This run uses the IHP SG13G2 PDK with a modified .lib file. The gates' delay, capacitance and power values were changed, so the results differ from those of the original IHP SG13G2. The other PDK files (.lef, .gds, wire RC) are unchanged.

<file path="src/rtl/auto_player_seq.sv">
// Auto-play sequencer: walks a song memory of (note, duration, valid) entries and
// drives the buzzer key interface with each note, a silent gap, optional looping.
module auto_player_seq #(
   parameter int DEPTH      = 26,
   parameter int ADDR_W     = 5,
   parameter int NOTE_W     = 4,
   parameter int DUR_W      = 26,
   parameter int GAP_CYCLES = 50000000,
   parameter int CNT_W      = 28
) (
   input  logic              clk,
   input  logic              rst,
   input  logic              start,
   input  logic              stop,
   input  logic              pause,
   input  logic              loop_mode,
   input  logic [NOTE_W-1:0] note_value,
   input  logic [DUR_W-1:0]  duration_value,
   input  logic              isvalid,
   output logic              key_on,
   output logic [NOTE_W-1:0] key,
   output logic [ADDR_W-1:0] rd_addr,
   output logic              playing,
   output logic              done
);

   typedef enum logic [2:0] {
      ST_IDLE    = 3'd0,
      ST_FETCH   = 3'd1,
      ST_NOTE    = 3'd2,
      ST_GAP     = 3'd3,
      ST_ADVANCE = 3'd4,
      ST_DONE    = 3'd5
   } state_t;

   localparam logic [ADDR_W-1:0] LAST_ADDR = ADDR_W'(DEPTH - 1);
   localparam bit                HAS_GAP   = (GAP_CYCLES > 0);
   localparam logic [CNT_W-1:0]  GAP_LAST  = HAS_GAP ? CNT_W'(GAP_CYCLES - 1) : {CNT_W{1'b0}};

   // A zero duration still plays for one cycle, so the last count index is max(dur,1)-1.
   function automatic logic [CNT_W-1:0] note_last(input logic [DUR_W-1:0] dur);
      logic [CNT_W-1:0] ext;
      ext = CNT_W'(dur);
      if (ext == {CNT_W{1'b0}}) begin
         note_last = {CNT_W{1'b0}};
      end else begin
         note_last = ext - CNT_W'(1'b1);
      end
   endfunction

   state_t            state_r, state_s;
   logic [CNT_W-1:0]  cnt_r, cnt_s;
   logic [NOTE_W-1:0] note_r, note_s;
   logic [DUR_W-1:0]  dur_r, dur_s;
   logic [NOTE_W-1:0] key_r, key_s;
   logic [ADDR_W-1:0] addr_r, addr_s;
   logic              on_r, on_s;
   logic              playing_r, playing_s;
   logic              done_r, done_s;

   // Next-state, counter, address and output decode.
   always_comb begin
      state_s = state_r;
      cnt_s   = cnt_r;
      note_s  = note_r;
      dur_s   = dur_r;
      key_s   = key_r;
      addr_s  = addr_r;
      if (stop) begin
         state_s = ST_IDLE;
         cnt_s   = {CNT_W{1'b0}};
         key_s   = {NOTE_W{1'b0}};
         addr_s  = {ADDR_W{1'b0}};
      end else begin
         case (state_r)
            ST_IDLE: begin
               if (start) begin
                  state_s = ST_FETCH;
                  addr_s  = {ADDR_W{1'b0}};
               end else begin
                  state_s = ST_IDLE;
               end
            end
            ST_FETCH: begin
               note_s = note_value;
               dur_s  = duration_value;
               if (isvalid) begin
                  state_s = ST_NOTE;
                  cnt_s   = {CNT_W{1'b0}};
                  key_s   = note_value;
               end else if (loop_mode && (addr_r != {ADDR_W{1'b0}})) begin
                  state_s = ST_FETCH;
                  addr_s  = {ADDR_W{1'b0}};
               end else begin
                  state_s = ST_DONE;
                  addr_s  = {ADDR_W{1'b0}};
                  key_s   = {NOTE_W{1'b0}};
               end
            end
            ST_NOTE: begin
               if (pause) begin
                  cnt_s = cnt_r;
               end else if (cnt_r == note_last(dur_r)) begin
                  cnt_s   = {CNT_W{1'b0}};
                  state_s = HAS_GAP ? ST_GAP : ST_ADVANCE;
               end else begin
                  cnt_s = cnt_r + CNT_W'(1'b1);
               end
            end
            ST_GAP: begin
               if (pause) begin
                  cnt_s = cnt_r;
               end else if (cnt_r == GAP_LAST) begin
                  cnt_s   = {CNT_W{1'b0}};
                  state_s = ST_ADVANCE;
               end else begin
                  cnt_s = cnt_r + CNT_W'(1'b1);
               end
            end
            ST_ADVANCE: begin
               if (addr_r != LAST_ADDR) begin
                  addr_s  = addr_r + ADDR_W'(1'b1);
                  state_s = ST_FETCH;
               end else if (loop_mode) begin
                  addr_s  = {ADDR_W{1'b0}};
                  state_s = ST_FETCH;
               end else begin
                  addr_s  = {ADDR_W{1'b0}};
                  key_s   = {NOTE_W{1'b0}};
                  state_s = ST_DONE;
               end
            end
            ST_DONE: begin
               state_s = ST_IDLE;
               cnt_s   = {CNT_W{1'b0}};
               key_s   = {NOTE_W{1'b0}};
               addr_s  = {ADDR_W{1'b0}};
            end
            default: begin
               state_s = ST_IDLE;
               cnt_s   = {CNT_W{1'b0}};
               key_s   = {NOTE_W{1'b0}};
               addr_s  = {ADDR_W{1'b0}};
            end
         endcase
      end
      on_s      = (state_s == ST_NOTE) && (note_s != {NOTE_W{1'b0}});
      playing_s = (state_s == ST_FETCH) || (state_s == ST_NOTE) ||
                  (state_s == ST_GAP)   || (state_s == ST_ADVANCE);
      done_s    = (state_s == ST_DONE);
   end

   // State, datapath and output registers with synchronous reset.
   always_ff @(posedge clk) begin
      if (rst) begin
         state_r   <= ST_IDLE;
         cnt_r     <= {CNT_W{1'b0}};
         note_r    <= {NOTE_W{1'b0}};
         dur_r     <= {DUR_W{1'b0}};
         key_r     <= {NOTE_W{1'b0}};
         addr_r    <= {ADDR_W{1'b0}};
         on_r      <= 1'b0;
         playing_r <= 1'b0;
         done_r    <= 1'b0;
      end else begin
         state_r   <= state_s;
         cnt_r     <= cnt_s;
         note_r    <= note_s;
         dur_r     <= dur_s;
         key_r     <= key_s;
         addr_r    <= addr_s;
         on_r      <= on_s;
         playing_r <= playing_s;
         done_r    <= done_s;
      end
   end

   // Pause gates the tone in the same cycle the counter freezes, so note-on time is preserved.
   assign key_on  = on_r & ~pause;
   assign key     = key_r;
   assign rd_addr = addr_r;
   assign playing = playing_r;
   assign done    = done_r;

endmodule

</file>
<file path="config.mk">
export PLATFORM = ihp-sg13g2
export DESIGN_NAME = auto_player_seq
export DESIGN_NICKNAME = d
export VERILOG_FILES = /design/src/rtl/auto_player_seq.sv
export SDC_FILE = /design/constraint.sdc
export NUM_CORES = 1
export LEC_CHECK = 0
export ABC_AREA = 1
export BUFFER_PORTS_ARGS = -buffer_cell sg13g2_buf_2
export CAP_MARGIN = 20
export CORE_ASPECT_RATIO = 0.75
export CORE_UTILIZATION = 55
export CTS_CLUSTER_DIAMETER = 80
export DETAILED_ROUTE_END_ITERATION = 12
export HOLD_SLACK_MARGIN = 0.05
export LIB_FILES = /design/modified/sg13g2_stdcell_typ_1p20V_25C.lib
export PLACE_DENSITY = 0.75
export SLEW_MARGIN = 20
export SYNTH_ARGS = -nofsm -noshare
export SYNTH_HDL_FRONTEND = slang
export SYNTH_SLANG_ARGS = --single-unit
</file>
<file path="constraint.sdc">
create_clock -name clk -period 2.1 [get_ports clk]
set_clock_uncertainty 0.2 [all_clocks]
set_input_delay 0.105 -clock clk [delete_from_list [all_inputs] [get_ports clk]]
set_output_delay 0.105 -clock clk [all_outputs]
set_load 0.005 [all_outputs]
</file>
<file path="ihp-sg13g2_excerpts/config.mk">
# Excerpt of ihp-sg13g2/config.mk
# A value set with ?= is a default, which the design's own settings replace.
export DONT_USE_CELLS += \
sg13g2_lgcp_1 \
sg13g2_sighold \
sg13g2_slgcp_1 \
sg13g2_dfrbp_2
export MIN_ROUTING_LAYER    ?= Metal2
export MAX_ROUTING_LAYER    ?= Metal5
</file>
<file path="ihp-sg13g2_excerpts/tech.lef">
# Excerpt of ihp-sg13g2/lef/sg13g2_tech.lef
LAYER Metal1
  TYPE ROUTING ;
  DIRECTION HORIZONTAL ;
  PITCH 0.42 ;
  WIDTH 0.16 ;
END Metal1
LAYER Metal2
  TYPE ROUTING ;
  DIRECTION VERTICAL ;
  PITCH 0.48 ;
  WIDTH 0.20 ;
END Metal2
LAYER Metal3
  TYPE ROUTING ;
  DIRECTION HORIZONTAL ;
  PITCH 0.42 ;
  WIDTH 0.20 ;
END Metal3
LAYER Metal4
  TYPE ROUTING ;
  DIRECTION VERTICAL ;
  PITCH 0.48 ;
  WIDTH 0.20 ;
END Metal4
LAYER Metal5
  TYPE ROUTING ;
  DIRECTION HORIZONTAL ;
  PITCH 0.42 ;
  WIDTH 0.20 ;
END Metal5
# Excerpt of ihp-sg13g2/lef/sg13g2_stdcell.lef
SITE CoreSite
  CLASS CORE ;
  SIZE 0.48 BY 3.78 ;
END CoreSite
</file>
<file path="ihp-sg13g2_excerpts/setRC.tcl">
# Excerpt of ihp-sg13g2/setRC.tcl
# kohm/um and pF/um, for estimates until the routed wires are extracted.
set_layer_rc -layer Metal2 -resistance 2.53519E-03 -capacitance 1.69121E-04
set_layer_rc -layer Metal3 -resistance 1.54329E-03 -capacitance 1.82832E-04
set_layer_rc -layer Metal4 -resistance 6.31424E-04 -capacitance 1.66454E-04
set_layer_rc -layer Metal5 -resistance 6.84051E-04 -capacitance 8.57431E-05
set_wire_rc -signal -resistance 2.07259E-03 -capacitance 1.73072E-04
set_wire_rc -clock -resistance 2.48603E-03 -capacitance 1.44812E-04
</file>
<file path="ihp-sg13g2_excerpts/modified/cells.lib">
/* Modified .lib (not the original IHP SG13G2 values) */
/* An excerpt, not the whole library; the values are the modified ones that the flow read. Cells:
   for some kinds of gate, the type with the most total area after synthesis of run 1. Some cells of
   the worst setup path after synthesis of run 1 are included. Some of that path's arcs have their
   delay table, with only the index points near the path's slews and loads. Further tables are
   examples, with their first few index points only. Everything else is left out. */
/* /design/modified/sg13g2_stdcell_typ_1p20V_25C.lib (modified) */
library (sg13g2_stdcell_typ_1p20V_25C) {
  delay_model : table_lookup;
  capacitive_load_unit (1,pf);
  leakage_power_unit : "1pW";
  time_unit : "1ns";
  voltage_unit : "1V";
  nom_voltage : 1.2;
  power_lut_template (POWER_7x7ds1) {
    variable_1 : input_transition_time;
    variable_2 : total_output_net_capacitance;
  }
  lu_table_template (TIMING_DELAY_7x7ds1) {
    variable_1 : input_net_transition;
    variable_2 : total_output_net_capacitance;
  }
  power_lut_template (passive_POWER_7x1ds1) {
    variable_1 : input_transition_time;
  }
  cell (sg13g2_a21o_1) {
    area : 12.7008;
    cell_leakage_power : 94.9776;
    pin (X) {
      direction : "output";
      function : "((A1*A2)+B1)";
      timing () {
        related_pin : "A1";
        timing_sense : positive_unate;
        timing_type : combinational;
        cell_rise (TIMING_DELAY_7x7ds1) {
          index_1 ("0.0186, 0.0966, 0.174");
          index_2 ("0.001, 0.0234");
          values ( \
            "0.0783456, 0.146916", \
            "0.113144, 0.181835", \
            "0.137805, 0.207586" \
          );
        }
      }
    }
    pin (A1) {
      direction : "input";
      capacitance : 0.00230994;
    }
    pin (A2) {
      direction : "input";
      capacitance : 0.00238624;
    }
    pin (B1) {
      direction : "input";
      capacitance : 0.00223689;
    }
  }
  cell (sg13g2_buf_1) {
    area : 7.2576;
    cell_leakage_power : 55.1585;
    pin (X) {
      direction : "output";
      function : "A";
    }
    pin (A) {
      direction : "input";
      capacitance : 0.00178808;
    }
  }
  cell (sg13g2_buf_8) {
    area : 23.5872;
    pin (X) {
      direction : "output";
      function : "A";
      timing () {
        related_pin : "A";
        timing_sense : positive_unate;
        timing_type : combinational;
        cell_fall (TIMING_DELAY_7x7ds1) {
          index_1 ("0.0186, 0.0966");
          index_2 ("0.001, 0.1872");
          values ( \
            "0.0687145, 0.140157", \
            "0.109216, 0.181977" \
          );
        }
      }
    }
    pin (A) {
      direction : "input";
      capacitance : 0.00676697;
    }
  }
  cell (sg13g2_dfrbpq_1) {
    area : 48.9888;
    cell_leakage_power : 331.835;
    pin (Q) {
      direction : "output";
      function : "IQ";
      timing () {
        related_pin : "CLK";
        timing_sense : non_unate;
        timing_type : rising_edge;
        cell_fall (TIMING_DELAY_7x7ds1) {
          index_1 ("0.0186, 0.0966");
          index_2 ("0.001, 0.0234");
          values ( \
            "0.177428, 0.240486", \
            "0.220678, 0.283881" \
          );
        }
      }
    }
    pin (CLK) {
      direction : "input";
      capacitance : 0.00216035;
      internal_power () {
        rise_power (passive_POWER_7x1ds1) {
          index_1 ("0.0186, 0.0966");
          values ( \
            "0.0141399, 0.0136454" \
          );
        }
      }
    }
    pin (D) {
      direction : "input";
      capacitance : 0.0011073;
    }
    pin (RESET_B) {
      direction : "input";
      capacitance : 0.00396759;
    }
    ff (IQ,IQN) {
      clear : "RESET_B'";
      clocked_on : "CLK";
      next_state : "D";
    }
  }
  cell (sg13g2_inv_1) {
    area : 5.4432;
    cell_leakage_power : 51.6626;
    pin (Y) {
      direction : "output";
      function : "!(A)";
      internal_power () {
        related_pin : "A";
        rise_power (POWER_7x7ds1) {
          index_1 ("0.0186, 0.0966, 0.174");
          index_2 ("0.001, 0.0234, 0.039");
          values ( \
            "0.00250531, 0.00322167, 0.00321182", \
            "0.00250457, 0.0028229, 0.00294939", \
            "0.00280731, 0.002731, 0.00280741" \
          );
        }
      }
    }
    pin (A) {
      direction : "input";
      capacitance : 0.00206456;
    }
  }
  cell (sg13g2_inv_2) {
    area : 7.2576;
    pin (Y) {
      direction : "output";
      function : "!(A)";
      timing () {
        related_pin : "A";
        timing_sense : negative_unate;
        timing_type : combinational;
        cell_rise (TIMING_DELAY_7x7ds1) {
          index_1 ("0.0186, 0.0966, 0.174");
          index_2 ("0.001, 0.0468");
          values ( \
            "0.0126961, 0.0598545", \
            "0.0239011, 0.0899684", \
            "0.0293418, 0.113675" \
          );
        }
      }
    }
    pin (A) {
      direction : "input";
      capacitance : 0.00408591;
    }
  }
  cell (sg13g2_nand2_1) {
    area : 7.2576;
    cell_leakage_power : 40.6228;
    pin (Y) {
      direction : "output";
      function : "!(A*B)";
      internal_power () {
        related_pin : "B";
        rise_power (POWER_7x7ds1) {
          index_1 ("0.0186, 0.0966");
          index_2 ("0.001, 0.0234");
          values ( \
            "0.0025895, 0.00278536", \
            "0.00238699, 0.00260465" \
          );
        }
      }
    }
    pin (A) {
      direction : "input";
      capacitance : 0.00210673;
    }
    pin (B) {
      direction : "input";
      capacitance : 0.00217403;
    }
  }
  cell (sg13g2_nand3_1) {
    area : 9.072;
    pin (Y) {
      direction : "output";
      function : "!(A*B*C)";
      timing () {
        related_pin : "A";
        timing_sense : negative_unate;
        timing_type : combinational;
        cell_fall (TIMING_DELAY_7x7ds1) {
          index_1 ("0.0186, 0.0966, 0.174");
          index_2 ("0.001, 0.0234, 0.039");
          values ( \
            "0.0285542, 0.117158, 0.177649", \
            "0.0451234, 0.141103, 0.201938", \
            "0.0556616, 0.164014, 0.226053" \
          );
        }
      }
      timing () {
        related_pin : "B";
        timing_sense : negative_unate;
        timing_type : combinational;
        cell_fall (TIMING_DELAY_7x7ds1) {
          index_1 ("0.0186, 0.0966, 0.174");
          index_2 ("0.001, 0.0234, 0.039");
          values ( \
            "0.0346546, 0.122618, 0.183069", \
            "0.0515456, 0.144992, 0.205748", \
            "0.062684, 0.165497, 0.227313" \
          );
        }
      }
    }
    pin (A) {
      direction : "input";
      capacitance : 0.00210223;
    }
    pin (B) {
      direction : "input";
      capacitance : 0.00219693;
    }
    pin (C) {
      direction : "input";
      capacitance : 0.00217479;
    }
  }
  cell (sg13g2_nor2_2) {
    area : 10.8864;
    cell_leakage_power : 81.2719;
    pin (Y) {
      direction : "output";
      function : "!(A+B)";
      timing () {
        related_pin : "A";
        timing_sense : negative_unate;
        timing_type : combinational;
        cell_rise (TIMING_DELAY_7x7ds1) {
          index_1 ("0.0186, 0.0966");
          index_2 ("0.001, 0.0234");
          values ( \
            "0.0401825, 0.108327", \
            "0.0639827, 0.139636" \
          );
        }
      }
    }
    pin (A) {
      direction : "input";
      capacitance : 0.00562922;
    }
    pin (B) {
      direction : "input";
      capacitance : 0.00543619;
    }
  }
  cell (sg13g2_o21ai_1) {
    area : 9.072;
    cell_leakage_power : 58.2544;
    pin (Y) {
      direction : "output";
      function : "!((A1+A2)*B1)";
      timing () {
        related_pin : "A1";
        timing_sense : negative_unate;
        timing_type : combinational;
        cell_rise (TIMING_DELAY_7x7ds1) {
          index_1 ("0.0186, 0.0966, 0.174");
          index_2 ("0.001, 0.0234");
          values ( \
            "0.0594889, 0.199028", \
            "0.08486, 0.227868", \
            "0.101357, 0.252551" \
          );
        }
      }
    }
    pin (A1) {
      direction : "input";
      capacitance : 0.00266352;
    }
    pin (A2) {
      direction : "input";
      capacitance : 0.00263907;
    }
    pin (B1) {
      direction : "input";
      capacitance : 0.00253561;
    }
  }
  cell (sg13g2_or4_1) {
    area : 14.5152;
    cell_leakage_power : 89.3585;
    pin (X) {
      direction : "output";
      function : "(A+B+C+D)";
      timing () {
        related_pin : "A";
        timing_sense : positive_unate;
        timing_type : combinational;
        cell_rise (TIMING_DELAY_7x7ds1) {
          index_1 ("0.0186, 0.0966, 0.174");
          index_2 ("0.001, 0.0234, 0.039");
          values ( \
            "0.051338, 0.104265, 0.137846", \
            "0.0840788, 0.13689, 0.170482", \
            "0.106703, 0.160453, 0.193922" \
          );
        }
      }
    }
    pin (A) {
      direction : "input";
      capacitance : 0.002769;
    }
    pin (B) {
      direction : "input";
      capacitance : 0.00267195;
    }
    pin (C) {
      direction : "input";
      capacitance : 0.0026369;
    }
    pin (D) {
      direction : "input";
      capacitance : 0.00254905;
    }
  }
  cell (sg13g2_tiehi) {
    area : 7.2576;
    cell_leakage_power : 48.7755;
    pin (L_HI) {
      direction : "output";
      function : "1";
    }
  }
}
</file>
The following results are with the modified .lib, not the original.
# [After elaboration in Yosys (flattened, before gate mapping)]
# Cells that the tools add are included.
[totals] regBits=73 in_bits=37 output_inout_bits=12 wordCells=87
[classes] addsub=3 n_eq_ne=20 n_mux=32 bitwise_logic=6 n_reduce_logical=17
[op_table] op="28-bit 2-to-1 mux" n=9
[op_table] op="28-bit case mux with 4 select lines" n=1
[op_table] op="28-bit by 1-bit adder with 28-bit output (second input constant)" n=1
[op_table] op="28-bit by 26-bit equality test with 1-bit output (second input constant)" n=1
[op_table] op="28-bit equality test" n=1
[op_table] op="3-bit 2-to-1 mux" n=9
[op_table] op="26-bit by 1-bit subtractor with 27-bit output (second input constant)" n=1
[op_table] op="26-bit logical NOT" n=1
[op_table] op="4-bit 2-to-1 mux" n=6
[op_table] op="5-bit case mux with 4 select lines" n=1
[op_table] op="5-bit 2-to-1 mux" n=3
[op_table] op="3-bit case mux with 5 select lines" n=1
[op_table] op="2-bit inequality test (second input constant)" n=7
[op_table] op="3-bit by 2-bit equality test with 1-bit output (second input constant)" n=4
[op_table] op="4-bit case mux with 3 select lines" n=1
[op_table] op="3-bit equality test (second input constant)" n=3
[op_table] op="4-bit AND reduction" n=2
[op_table] op="3-bit by 1-bit equality test with 1-bit output (second input constant)" n=2
[op_table] op="2-bit OR reduction" n=3
[op_table] op="5-bit by 1-bit adder with 5-bit output (second input constant)" n=1
[op_table] op="5-bit inequality test (second input constant)" n=1
[op_table] op="1-bit inverter" n=5
[op_table] op="5-bit nonzero test" n=1
[op_table] op="4-bit nonzero test" n=1
[op_table] op="9 further kinds" n=12

# [Depth between registers and ports, before layout]
# Gate-level depths: netlist of run 1.
[logic_depth] depth_word=14 depth_mapped=30 ltp_nobuf=29

# [Worst setup path after synthesis of run 1]
# No wires, ideal clock.
[synth_path] kind="flip-flop to flip-flop" start="reg dur_r[0]" end="reg cnt_r[3]" setup_time_ns=0.130 arrival_ns=1.355 t_required_ns=1.770 path_slack_ns=0.415 path_stages_with_launch=29 n_path_buf=4 synth_period_minus_slack_ns=1.685 cell_sequence="dfrbpq_1 inv_8 nand2_2 inv_2 nand4_1 inv_1 nand4_1 inv_1 nand4_1 inv_2 nand4_1 buf_4 buf_16 nand2_2 nand2_2 nand2_1 nand2_1 nor2_2 nand3_1 inv_1 nand3_1 inv_2 nand2_2 nand2_2 nand3_1 buf_4 buf_8 nand2b_2 inv_2"
[synth_between] elab_chain_cells=9 elab_cells_between_ends=10 classes_between="1 x add/sub; 1 x eq/ne; 7 x mux; 1 x reduce/logical"
[synth_rtl] element="start, declared" line_no="54" text="logic [DUR_W-1:0] dur_r, dur_s;"
[synth_rtl] element="start signal, assigned" line_no="159" text="dur_r <= {DUR_W{1'b0}};"
[synth_rtl] element="start signal, assigned" line_no="169" text="dur_r <= dur_s;"
[synth_rtl] element="26-bit by 1-bit subtractor with 27-bit output / 26-bit logical NOT (equally long branches)" line_no="47, 44"
[synth_rtl] element="28-bit 2-to-1 mux (*)" line_no="44" text="if (ext == {CNT_W{1'b0}}) begin"
[synth_rtl] element="28-bit 2-to-1 mux (*)" line_no="101" text="if (pause) begin"
[synth_rtl] element="28-bit 2-to-1 mux (*)" line_no="75" text="case (state_r)"
[synth_rtl] element="28-bit 2-to-1 mux (*)" line_no="69" text="if (stop) begin"
[synth_rtl] element="28-bit equality test (*)" line_no="103" text="end else if (cnt_r == note_last(dur_r)) begin"
[synth_rtl] element="28-bit 2-to-1 mux (*)" line_no="103"
[synth_rtl] element="28-bit 2-to-1 mux (*)" line_no="101"
[synth_rtl] element="28-bit case mux with 4 select lines (*)" line_no="75"
[synth_rtl] element="end signal, assigned" line_no="157" text="cnt_r <= {CNT_W{1'b0}};"
[synth_rtl] element="end signal, assigned" line_no="167" text="cnt_r <= cnt_s;"
[synth_rtl] element="end, declared" line_no="52" text="logic [CNT_W-1:0] cnt_r, cnt_s;"
# Mark *: on every way between the ends. The rest lies on a longest branch, timed or not. The select of a mux whose other input is x is not followed.
# A chain may end at the register's enable or synchronous reset.

# [Worst setup path after layout of run 1]
[layout_path] start="reg addr_r[0], in the netlist rd_addr[0]" end="reg key_r[3], in the netlist key[3]"
[layout_between] elab_chain_cells=4 elab_cells_between_ends=6 classes_between="3 x eq/ne; 3 x reduce/logical"
[layout_rtl] element="start, declared" line_no="56" text="logic [ADDR_W-1:0] addr_r, addr_s;"
[layout_rtl] element="start signal, assigned" line_no="161" text="addr_r <= {ADDR_W{1'b0}};"
[layout_rtl] element="start signal, assigned" line_no="171" text="addr_r <= addr_s;"
[layout_rtl] element="5-bit nonzero test" line_no="91" text="end else if (loop_mode && (addr_r != {ADDR_W{1'b0}})) begin"
[layout_rtl] element="1-bit logical AND" line_no="91"
[layout_rtl] element="3-bit inequality test (no source line)"
[layout_rtl] element="4-bit AND reduction (no source line) (*)"
[layout_rtl] element="end signal, assigned" line_no="160" text="key_r <= {NOTE_W{1'b0}};"
[layout_rtl] element="end signal, assigned" line_no="170" text="key_r <= key_s;"
[layout_rtl] element="end, declared" line_no="55" text="logic [NOTE_W-1:0] key_r, key_s;"
# Mark *: on every way between the ends. The rest lies on a longest branch, timed or not.

# [Use of the excerpt's cells after synthesis of run 1]
[synth_cells_by_type] lib_cell="dfrbpq_1" n=73 total_area_um2=3576.2
[synth_cells_by_type] lib_cell="nand2_1" n=220 total_area_um2=1596.7
[synth_cells_by_type] lib_cell="inv_1" n=205 total_area_um2=1115.9
[synth_cells_by_type] lib_cell="nand3_1" n=104 total_area_um2=943.5
[synth_cells_by_type] lib_cell="o21ai_1" n=46 total_area_um2=417.3
[synth_cells_by_type] lib_cell="a21o_1" n=28 total_area_um2=355.6
[synth_cells_by_type] lib_cell="buf_1" n=20 total_area_um2=145.2
[synth_cells_by_type] lib_cell="inv_2" n=19 total_area_um2=137.9
[synth_cells_by_type] lib_cell="nor2_2" n=3 total_area_um2=32.7
[synth_cells_by_type] lib_cell="or4_1" n=2 total_area_um2=29.0
[synth_cells_by_type] lib_cell="buf_8" n=1 total_area_um2=23.6
[synth_cells_by_type] lib_cell="tiehi" n=1 total_area_um2=7.3
[synth_cells_by_type] lib_cell="types not in the excerpt (14)" n=99 total_area_um2=1242.9
[synth_cells_by_type] lib_cell="total" n=821 total_area_um2=9623.6

# [Slew, load and delay along the worst setup path after synthesis of run 1]
# No wires, ideal clock.
[synth_path_start] kind="flip-flop to flip-flop" launch_clock_arrival_ns=0.0000
[synth_arcs] lib_cell="dfrbpq_1" pins="CLK->Q" edge_in_out="rise->fall" input_slew_ns=0.0000 fanout=2 load_pF=0.0180 cell_delay_ns=0.2148
[synth_arcs] lib_cell="inv_8" pins="A->Y" edge_in_out="fall->rise" input_slew_ns=0.0726 fanout=5 load_pF=0.0152 cell_delay_ns=0.0231
[synth_arcs] lib_cell="nand2_2" pins="A->Y" edge_in_out="rise->fall" input_slew_ns=0.0178 fanout=3 load_pF=0.0082 cell_delay_ns=0.0281
[synth_arcs] lib_cell="inv_2" pins="A->Y" edge_in_out="fall->rise" input_slew_ns=0.0237 fanout=1 load_pF=0.0021 cell_delay_ns=0.0146
[synth_arcs] lib_cell="nand4_1" pins="A->Y" edge_in_out="rise->fall" input_slew_ns=0.0094 fanout=3 load_pF=0.0062 cell_delay_ns=0.0620
[synth_arcs] lib_cell="inv_1" pins="A->Y" edge_in_out="fall->rise" input_slew_ns=0.0687 fanout=1 load_pF=0.0021 cell_delay_ns=0.0262
[synth_arcs] lib_cell="nand4_1" pins="A->Y" edge_in_out="rise->fall" input_slew_ns=0.0196 fanout=3 load_pF=0.0062 cell_delay_ns=0.0644
[synth_arcs] lib_cell="inv_1" pins="A->Y" edge_in_out="fall->rise" input_slew_ns=0.0687 fanout=1 load_pF=0.0021 cell_delay_ns=0.0262
[synth_arcs] lib_cell="nand4_1" pins="A->Y" edge_in_out="rise->fall" input_slew_ns=0.0196 fanout=3 load_pF=0.0082 cell_delay_ns=0.0747
[synth_arcs] lib_cell="inv_2" pins="A->Y" edge_in_out="fall->rise" input_slew_ns=0.0821 fanout=2 load_pF=0.0042 cell_delay_ns=0.0262
[synth_arcs] lib_cell="nand4_1" pins="A->Y" edge_in_out="rise->fall" input_slew_ns=0.0202 fanout=1 load_pF=0.0028 cell_delay_ns=0.0468
[synth_arcs] lib_cell="buf_4" pins="A->X" edge_in_out="fall->fall" input_slew_ns=0.0464 fanout=10 load_pF=0.0438 cell_delay_ns=0.1151
[synth_arcs] lib_cell="[... 5 more ...]"
[synth_arcs] lib_cell="nor2_2" pins="A->Y" edge_in_out="fall->rise" input_slew_ns=0.0284 fanout=1 load_pF=0.0023 cell_delay_ns=0.0471
[synth_arcs] lib_cell="nand3_1" pins="B->Y" edge_in_out="rise->fall" input_slew_ns=0.0289 fanout=1 load_pF=0.0020 cell_delay_ns=0.0410
[synth_arcs] lib_cell="inv_1" pins="A->Y" edge_in_out="fall->rise" input_slew_ns=0.0290 fanout=1 load_pF=0.0021 cell_delay_ns=0.0188
[synth_arcs] lib_cell="nand3_1" pins="A->Y" edge_in_out="rise->fall" input_slew_ns=0.0137 fanout=1 load_pF=0.0040 cell_delay_ns=0.0394
[synth_arcs] lib_cell="inv_2" pins="A->Y" edge_in_out="fall->rise" input_slew_ns=0.0372 fanout=2 load_pF=0.0066 cell_delay_ns=0.0217
[synth_arcs] lib_cell="nand2_2" pins="B->Y" edge_in_out="rise->fall" input_slew_ns=0.0174 fanout=1 load_pF=0.0040 cell_delay_ns=0.0258
[synth_arcs] lib_cell="nand2_2" pins="A->Y" edge_in_out="fall->rise" input_slew_ns=0.0160 fanout=3 load_pF=0.0064 cell_delay_ns=0.0179
[synth_arcs] lib_cell="nand3_1" pins="A->Y" edge_in_out="rise->fall" input_slew_ns=0.0170 fanout=1 load_pF=0.0028 cell_delay_ns=0.0353
[synth_arcs] lib_cell="buf_4" pins="A->X" edge_in_out="fall->fall" input_slew_ns=0.0337 fanout=4 load_pF=0.0130 cell_delay_ns=0.0851
[synth_arcs] lib_cell="buf_8" pins="A->X" edge_in_out="fall->fall" input_slew_ns=0.0280 fanout=10 load_pF=0.0403 cell_delay_ns=0.0887
[synth_arcs] lib_cell="nand2b_2" pins="B->Y" edge_in_out="fall->rise" input_slew_ns=0.0336 fanout=1 load_pF=0.0042 cell_delay_ns=0.0186
[synth_arcs] lib_cell="inv_2" pins="A->Y" edge_in_out="rise->fall" input_slew_ns=0.0175 fanout=1 load_pF=0.0011 cell_delay_ns=0.0122
[synth_capture] arrival_ns=1.3550 t_required_ns=1.7704 path_slack_ns=0.4155

The following results are with the modified .lib, not the original.
==> results.py, run 1 <==
metrics = {
    "finish": {
        "final_cell_mix": "nand2_1, inv_1, nand3_1",
        "fin_cells": 1028,
        "layout_commonest_cell": "nand2_1",
        "layout-drive-gt1-share_pct": 14.6,
        "area_growth_pct": 27.2,
        "final_nets": 1060,
        "diodes": 0,
    },
    "clock_tree": {
        "cts_buffers": 17,
        "cts_max_level": 4,
        "clk_pin_slew_ps": 30,
        "clockBufferDepth": 2,
        "cts_tree": "built",
        "clock_sinks": 73,
        "cts-root-buf": "buf_8",
        "worstSkewPairLatency_ps": 290,
    },
    "power": {
        "leakage_nw": 257,
        "power.internal_w": 0.00421,
        "ir_worst_vdd_mv": 15.2,
        "total_power_w": 0.00492,
        "seqPwrFrac_pct": 50.1,
        "pwr-share-clk_pct": 36.8,
        "combPwrFrac_pct": 13.1,
        "p_sw_w": 0.000704,
        "pwr_density_cell_mw_per_mm2": 402,
        "sw_frac_of_total_pct": 14.3,
    },
    "sta": {
        "fanout_violations": 1,
        "relSlewSlack_pct": 88.7,
        "slew_violations": 0,
        "period_minus_slack_ps": 1960,
        "hold_viol": 0,
        "finalSetupViolCount": 0,
        "fmax_mhz": 511,
        "worst_slew_pin_slew_ps": 282,
        "fin_crit_sh_pct": 93.1,
    },
    "place": {
        "numPortBuffers": 48,
        "dp.final_hpwl_um": 15200,
        "routabilityCongestion": 0.490,
        "dp_cells": 948,
    },
    "yosys": {
        "syn_inst": 821,
        "avgSynthCellArea_um2": 11.7,
        "synth_warnings": 1,
        "synth_top_area_share_pct": 37.2,
        "yosysTopAreaCell": "dfrbpq_1",
        "seq_area_frac_synth_pct": 37.2,
        "synth_area_mm2": 0.00962,
        "synth-seq-cells": 73,
        "yosysUniqueCellTypes": 26,
        "yosys-top-cells-area": "dfrbpq_1, nand2_1, inv_1",
    },
    "global_routing": {
        "grt_usage_pct": 9.84,
        "grt_pass1_wl_um": 32000,
        "grt_max_degree": 17,
        "grt_pass1_vias": 5321,
        "antenna_found_initial": 0,
        "grt.overflow.total": 0,
    },
    "detailed_routing": {
        "routed_wl_um": 19600,
        "vias": 5408,
        "drt-vias-per-instance": 5.26,
        "drt-metal2-wl_um": 9450,
        "drt_pass1_iterations": 4,
        "postRouteAntennaNets": 0,
        "wire_per_inst_um": 19.1,
        "metal4_length_um": 994,
        "metal3_length_um": 9150,
        "drt_iter0_markers": 267,
        "drc_errors": 0,
    },
    "floorplanning": {
        "fp.dieW_um": 188,
        "die_area_mm2": 0.0281,
        "io_pins": 49,
        "coreArea_mm2": 0.0167,
        "placementRows": 29,
        "taps": 0,
        "start_util_pct": 57.7,
        "die_h_um": 150,
    },
    "worst_setup_path": {
        "r2r_slack_ps": 140,
        "critPathBufInv": 7,
        "end_kind": "flop",
        "cp-startpoint": "rd_addr[0]",
        "crit_path_top_delay_cell": "dlygate4sd3_1",
        "worstPathArrival_ps": 1920,
        "critical_path_class": "reg -> reg",
        "path_cells": "nand2_1, nor4_2, inv_1, nand2_1, inv_1, a21o_1, inv_1, nand2_2, inv_1, o21ai_1, dlygate4sd3_1, nand3_1, dlygate4sd3_1, inv_1",
        "crit_path_max_fanout": 6,
        "critPathRequiredTime_ps": 2060,
        "cp-start-kind": "flop",
        "cp_common_cell": "inv_1",
        "path_delay_family": "buffers and inverters",
        "r2r_start": "rd_addr[0]",
        "cp_slowest_stage_delay_ps": 420,
    },
    "run_status": {
        "status": "finished with violations",
        "violations": "fanout limit",
    },
    "hold_path": {
        "worstHoldStart": "cnt_r[27]",
        "hp-class": "reg -> reg",
    },
    "flow_run": {
        "drv_cap": 0,
    },
}
-- per-stage QoR --
step                hold slack, ps  worst slack [ps]  util (%)  TNS, ps  instance area, µm²
floorplan                     42.3               415         -        0               10100
global placement               109               222      62.8        0               10500
detailed placement             111               135      62.8        0               10500
CTS                            146              76.0      73.0        0               12200
global route                   163             -18.3      73.4    -37.1               12200
finish                         146               144      73.4        0               12200
-- kinds of logic (layout without fill, tap and decap cells) --
family,count (synthesis),after routing,synth area share (%)
buf+inv,256,391,17.3
other cells,1,73,0.0754
simple gates,416,416,37.3
flops,73,73,37.2
compound gates,75,75,8.13
-- Yosys cell counts --
| cell type | number |
|---|---|
| nor2_2 | 3 |
| a21o_1 | 28 |
| buf_1 | 20 |
| o21ai_1 | 46 |
| inv_2 | 19 |
| buf_8 | 1 |
| nor3_1 | 2 |
| nor4_2 | 1 |
| or4_1 | 2 |
| nor4_1 | 1 |
| inv_4 | 3 |
| tiehi | 1 |
| nand2_2 | 18 |
| nand4_1 | 23 |
| inv_8 | 1 |
| nand2b_1 | 17 |
| nand2b_2 | 20 |
| buf_16 | 3 |
| buf_4 | 4 |
| nand2_1 | 220 |
| nor2_1 | 3 |
| a21oi_1 | 1 |
| dfrbpq_1 | 73 |
| nand3_1 | 104 |
| inv_1 | 205 |
| nand3b_1 | 2 |
-- what timing repair did --
| item | CTS | global route |
|---|---|---|
| hold buffers | 54 | 0 |
| setup endpoints to repair | 0 | 29 |
| resized for setup | 0 | 14 |
| setup buffers | 0 | 3 |
| endpoints found under the hold margin | 65 | 0 |
-- sequential cells by signal (all words and copies together), names as in the netlist --
| register | count |
|---|---|
| cnt_r | 28 |
| done | 1 |
| dur_r | 26 |
| key | 4 |
| note_r | 4 |
| on_r | 1 |
| playing | 1 |
| rd_addr | 5 |
| state_r | 3 |
-- power groups by stage --
stage / logic [W] / registers [W] / clock network (W)
global placement: 0.000513 / 0.00248 / 0
CTS: 0.000602 / 0.00246 / 0.00183
global route: 0.000725 / 0.00246 / 0.00190
detailed placement: 0.000532 / 0.00248 / 0
finish: 0.000645 / 0.00246 / 0.00181
floorplan: 0.000476 / 0.00248 / 0
-- area by class of cell --
type	instances	area [µm²]
Tie cell	73	530
Clock buffer	24	813
Sequential cell	73	3580
Multi-Input combinational cell	491	4390
Timing Repair Buffer	139	1630
Fill cell	787	4440
Inverter	228	1300
-- final timing paths --
check,to,cells past startpoint
setup / recovery,key[3],14
hold reg to reg,cnt_r[27],3
hold / removal,cnt_r[27],3
setup reg to reg,key[3],14
-- worst min-delay path, stage by stage, from the launching register on --
cell and delay [ps]:
dfrbpq_1 210, nand3_1 60, nand3_1 30, inv_1 20
-- layer usage --
metal   part of all wire [%]  vias up  track usage (%)
Metal3                    47      209             16.4
Metal2                    48     2315             23.9
Metal1                     -     2877                -
Metal4                   5.1        7                0
Metal5                  0.26        -                0
No activity file was read; power rests on OpenSTA's default activity.
==> run 2, diff against run 1 <==
--- a/config.mk
+++ b/config.mk
@@ -7,11 +7,12 @@
 export LEC_CHECK = 0
 export ABC_AREA = 1
 export BUFFER_PORTS_ARGS = -buffer_cell sg13g2_buf_2
-export CAP_MARGIN = 20
+export CAP_MARGIN = 0
 export CORE_ASPECT_RATIO = 0.75
 export CORE_UTILIZATION = 55
 export CTS_CLUSTER_DIAMETER = 80
 export DETAILED_ROUTE_END_ITERATION = 12
+export GPL_TIMING_DRIVEN = 0
 export HOLD_SLACK_MARGIN = 0.05
 export LIB_FILES = /design/modified/sg13g2_stdcell_typ_1p20V_25C.lib
 export PLACE_DENSITY = 0.75
The following results are with the modified .lib, not the original.
==> run 2 against run 1 <==
The run ends with fanout limit, setup timing unresolved. Register-to-register slack worse by 210 ps. Worst hold slack worse by 10 ps. Sequential power hardly changed. Cell count is 4.3% higher. Utilization is 4.1 points higher. Routed wire length is 13% higher. Critical path depth is 17 higher. First-iteration DRC count is 60% higher. Critical endpoint is now cnt_r[13]. Highest routed layer unchanged.
==> results.py, run 2 (synthesis gave the netlist of run 1 again) <==
metrics = {
    "run_status": {
        "status": "finished with violations",
        "violations": "fanout limit, setup timing",
    },
    "clock_tree": {
        "cts_tree": "built",
        "cts-root-buf": "buf_8",
        "cts_max_level": 4,
        "cts_buffers": 17,
        "clk_pin_slew_ps": 30,
        "clock_sinks": 73,
        "worstSkewPairLatency_ps": 290,
        "clockBufferDepth": 2,
    },
    "sta": {
        "worst_slew_pin_slew_ps": 226,
        "hold_viol": 0,
        "finalSetupViolCount": 22,
        "setup_ws_ps": -66.5,
        "fin_crit_sh_pct": 103,
        "tns_ps": -1140,
        "fanout_violations": 1,
        "period_minus_slack_ps": 2170,
        "slew_violations": 0,
        "relSlewSlack_pct": 91.0,
        "fmax_mhz": 462,
        "rsz0062_at_grt": "true",
    },
    "finish": {
        "top_register": "cnt_r",
        "post-route-util_pct": 77.5,
        "layout_commonest_cell": "nand2_1",
        "largest_reg_flops": 28,
        "fillCellCount": 728,
        "layout.area.seq_mm2": 0.00358,
        "final_nets": 1104,
        "final_cell_mix": "nand2_1, inv_1, nand3_1",
        "multiInputGateArea_mm2": 0.00440,
        "final_area_mm2": 0.0129,
        "layout-drive-gt1-share_pct": 16.2,
        "diodes": 0,
        "area_growth_pct": 34.3,
    },
    "worst_setup_path": {
        "cp_slowest_stage_delay_ps": 230,
        "cp_common_cell": "buf_16",
        "crit_path_top_delay_cell": "dfrbpq_2",
        "end_kind": "flop",
        "critPathRequiredTime_ps": 2070,
        "critical_path_class": "reg -> reg",
        "cp-start-kind": "flop",
        "worstPathArrival_ps": 2130,
        "r2r_slack_ps": -70,
        "crit_path_max_fanout": 8,
        "path_delay_family": "buffers and inverters",
        "critPathBufInv": 18,
    },
    "place": {
        "dp.final_hpwl_um": 15500,
        "place_area_mm2": 0.0107,
        "numPortBuffers": 48,
        "routabilityCongestion": 0.493,
    },
    "floorplanning": {
        "taps": 0,
        "io_pins": 49,
        "die_area_mm2": 0.0281,
        "coreArea_mm2": 0.0167,
        "die_h_um": 150,
        "fp.dieW_um": 188,
        "start_util_pct": 57.7,
        "placementRows": 29,
    },
    "detailed_routing": {
        "drc_errors": 0,
        "wire_per_inst_um": 20.7,
        "vias": 5797,
        "drt_iter0_markers": 426,
        "postRouteAntennaNets": 0,
        "drt-vias-per-instance": 5.41,
        "metal4_length_um": 1250,
        "routed_wl_um": 22200,
        "metal3_length_um": 9850,
        "drt-metal2-wl_um": 11000,
        "drt_pass1_iterations": 5,
    },
    "power": {
        "total_power_w": 0.00518,
        "pwr_density_cell_mw_per_mm2": 400,
        "ir_worst_vdd_mv": 14.6,
        "leakage_nw": 228,
    },
    "global_routing": {
        "grt_pass1_vias": 5587,
        "grt_pass1_wl_um": 34700,
        "grt_usage_pct": 10.7,
        "grt.overflow.total": 0,
        "grt_max_degree": 17,
        "antenna_found_initial": 0,
    },
    "flow_run": {
        "drv_cap": 0,
    },
    "hold_path": {
        "hp-class": "reg -> reg",
    },
}
## run 2: cell types whose count changed in the layout (fill, tap and decap cells not counted)
cell / previous run / this run
dlygate4sd3_1: 53 / 49
dfrbpq_2: 1 / 3
nand2_1: 219 / 215
inv_2: 19 / 31
inv_1: 205 / 193
nand2_2: 19 / 23
dfrbpq_1: 72 / 70
buf_1: 28 / 70
buf_8: 3 / 7
buf_2: 62 / 56
buf_16: 16 / 24
## run 2: path summary, 6_finish.rpt
kind | startpoint | end | cells after the start
worst max register to register | dur_r[0] | cnt_r[13] | 31
worst min-delay path | cnt_r[26] | cnt_r[26] | 3
worst min register to register | cnt_r[26] | cnt_r[26] | 3
worst max-delay path | dur_r[0] | cnt_r[13] | 31
## run 2: final cells by class
cell class	count	share of cell area, %
multi-input combinational	491	34.1
timing repair buffer	156	14.7
tie	73	4.10
buffer	27	2.84
clock buffer	24	6.29
inverter	228	10.3
sequential	73	27.7
## run 2: routing by layer
layer	up-vias	GRT usage [%]	share of wire, %
Metal1	2965	-	-
Metal4	2	0.0825	5.7
Metal2	2569	26.4	50
Metal3	261	17.5	44
Metal5	-	0	0.13
## run 2: report_power, final
part	internal, W	switching (W)	total (W)
sequential	0.00245	0.00000809	0.00246
clock	0.00141	0.000414	0.00183
combinational	0.000508	0.000378	0.000886
## run 2: what timing repair did
action | CTS | global route
gates resized for setup | 22 | 29
setup endpoints to repair | 30 | 33
pin swaps | 0 | 3
endpoints found under the hold margin | 50 | 0
hold buffers | 50 | 0
setup buffers | 17 | 23
## run 2: metrics by stage
step / instances / hold WS [ps] / setup slack (ps)
after floorplan: 893 / 42.3 / 415
after global placement: 941 / 109 / 204
after detailed placement: 961 / 110 / -595
after CTS: 1051 / 136 / 13.8
after global routing: 1072 / 156 / -166
final: 1072 / 135 / -66.5
## run 2: worst reg2reg max path, delay by kind of cell, from the launching register on
family	cells	stage delay, ps
DFF	1	230
and+or+nand+nor	13	610
buffers and inverters	18	1020
==> run 3, diff against run 2 <==
--- a/config.mk
+++ b/config.mk
@@ -9,6 +9,7 @@
 export BUFFER_PORTS_ARGS = -buffer_cell sg13g2_buf_2
 export CAP_MARGIN = 0
 export CORE_ASPECT_RATIO = 0.75
+export CORE_MARGIN = 30
 export CORE_UTILIZATION = 55
 export CTS_CLUSTER_DIAMETER = 80
 export DETAILED_ROUTE_END_ITERATION = 12
The following results are with the modified .lib, not the original.
==> run 3 against run 2 <==
The flow still finishes with violations (fanout limit, setup timing). Routed wire length shrank 4.4%. Via count shrank 5.7%. Worst hold slack gained 1.7 ps. Critical path depth is the same. First-iteration DRC count shrank 45%. Register-to-register slack lost 20 ps. Largest cell class unchanged.
==> results.py, run 3 (synthesis gave the netlist of run 1 again) <==
metrics = {
    "run_status": {
        "status": "finished with violations",
        "violations": "fanout limit, setup timing",
    },
    "floorplanning": {
        "coreArea_mm2": 0.0173,
        "start_util_pct": 55.8,
        "placementRows": 30,
        "die_area_mm2": 0.0371,
        "die_h_um": 175,
        "fp.dieW_um": 213,
        "taps": 0,
        "io_pins": 49,
    },
    "place": {
        "routabilityCongestion": 0.506,
        "dp_cells": 961,
        "place_area_mm2": 0.0107,
        "numPortBuffers": 48,
        "dp.final_hpwl_um": 15200,
    },
    "sta": {
        "relSlewSlack_pct": 91.8,
        "finalSetupViolCount": 23,
        "holdWs_ps": 137,
        "fanout_violations": 1,
        "rsz0062_at_grt": "true",
        "fin_crit_sh_pct": 104,
        "hold_viol": 0,
        "worst_slew_pin_slew_ps": 205,
        "setup_ws_ps": -88.0,
        "slew_violations": 0,
        "period_minus_slack_ps": 2190,
        "fmax_mhz": 457,
    },
    "detailed_routing": {
        "vias": 5467,
        "postRouteAntennaNets": 0,
        "drt-vias-per-instance": 5.15,
        "drt_iter0_markers": 236,
        "drc_errors": 0,
        "metal3_length_um": 9650,
        "drt-metal2-wl_um": 10500,
        "wire_per_inst_um": 20.0,
        "drt_pass1_iterations": 4,
        "routed_wl_um": 21200,
        "metal4_length_um": 986,
    },
    "clock_tree": {
        "cts_tree": "built",
        "cts_buffers": 17,
        "clock_sinks": 73,
        "clockBufferDepth": 2,
        "cts-root-buf": "buf_8",
        "worstSkewPairLatency_ps": 300,
        "clk_pin_slew_ps": 30,
        "cts_max_level": 4,
    },
    "worst_setup_path": {
        "worstPathArrival_ps": 2160,
        "cp_slowest_stage_delay_ps": 230,
        "end_kind": "flop",
        "cp-start-kind": "flop",
        "critPathRequiredTime_ps": 2070,
        "crit_path_max_fanout": 8,
        "crit_path_top_delay_cell": "dfrbpq_2",
        "critPathBufInv": 15,
        "cp_common_cell": "nand2_2",
        "path_delay_family": "buffers and inverters",
        "critical_path_class": "reg -> reg",
    },
    "finish": {
        "largest_reg_flops": 28,
        "post-route-util_pct": 74.4,
        "layout-drive-gt1-share_pct": 16.8,
        "final_area_mm2": 0.0128,
        "diodes": 0,
        "final_cell_mix": "nand2_1, inv_1, nand3_1",
        "area_growth_pct": 33.4,
        "layout_commonest_cell": "nand2_1",
        "top_register": "cnt_r",
        "fin_cells": 1061,
        "final_nets": 1093,
    },
    "power": {
        "ir_worst_vdd_mv": 5.36,
        "leakage_nw": 254,
        "pwr_density_cell_mw_per_mm2": 399,
    },
    "flow_run": {
        "drv_cap": 0,
    },
    "global_routing": {
        "grt_pass1_vias": 5436,
        "grt.overflow.total": 0,
        "grt_max_degree": 17,
        "grt_pass1_wl_um": 33400,
        "grt_usage_pct": 7.86,
        "antenna_found_initial": 0,
    },
    "hold_path": {
        "hp-class": "reg -> reg",
    },
}
==> run 3: cell types whose count changed in the layout (fill, tap and decap cells not counted), sizes merged <==
cell / previous run / this run
buf: 158 / 147
==> run 3: per-stage QoR <==
step	worst slack [ps]	total power [W]	setup TNS, ps
final	-88.0	0.00513	-1250
after global routing	-248	0.00529	-5460
after CTS	16.7	0.00509	0
after detailed placement	-558	0.00311	-12170
after global placement	189	0.00308	0
after floorplan	415	0.00296	0
==> run 3: worst register-to-register path, delay by kind of cell (launching register included) <==
kind / cells / stage delay [ps]
buffers and inverters: 15 / 890
DFF: 1 / 230
and+or+nand+nor: 16 / 770
==> run 3: area by class of cell <==
type	count	area [µm²]
buffer	27	367
clock buffer	24	813
fill	832	4410
inverter	228	1330
multi-input combinational	491	4410
sequential	73	3580
tie	73	530
timing repair buffer	145	1810
==> run 3: per-layer routing <==
metal   global-route usage [%]  share of wire [%]
Metal2                    18.4                 50
Metal4                   0.210                4.7
Metal5                       0              0.028
Metal3                    13.3                 46
==> run 3: path summary, 6_finish.rpt <==
kind | cells past startpoint | endpoint | slack [ps] | startpoint
hold / removal | 3 | cnt_r[26] | 140 | cnt_r[26]
setup / recovery | 31 | cnt_r[17] | -90 | dur_r[0]
setup reg to reg | 31 | cnt_r[17] | -90 | dur_r[0]
hold reg to reg | 3 | cnt_r[26] | 140 | cnt_r[26]
==> run 3: power breakdown <==
part / internal, W / switching [W] / total (W)
Clock: 0.00141 / 0.000409 / 0.00182
Sequential: 0.00245 / 0.00000695 / 0.00246
Combinational: 0.000487 / 0.000360 / 0.000847
Total: 0.00435 / 0.000775 / 0.00513
==> run 3: repair_timing <==
action,CTS,global route
setup endpoints to repair,30,33
pin swaps,0,4
setup buffers,14,17
hold buffers,51,0
gates resized for setup,22,31
cloned,0,0
endpoints found under the hold margin,50,0
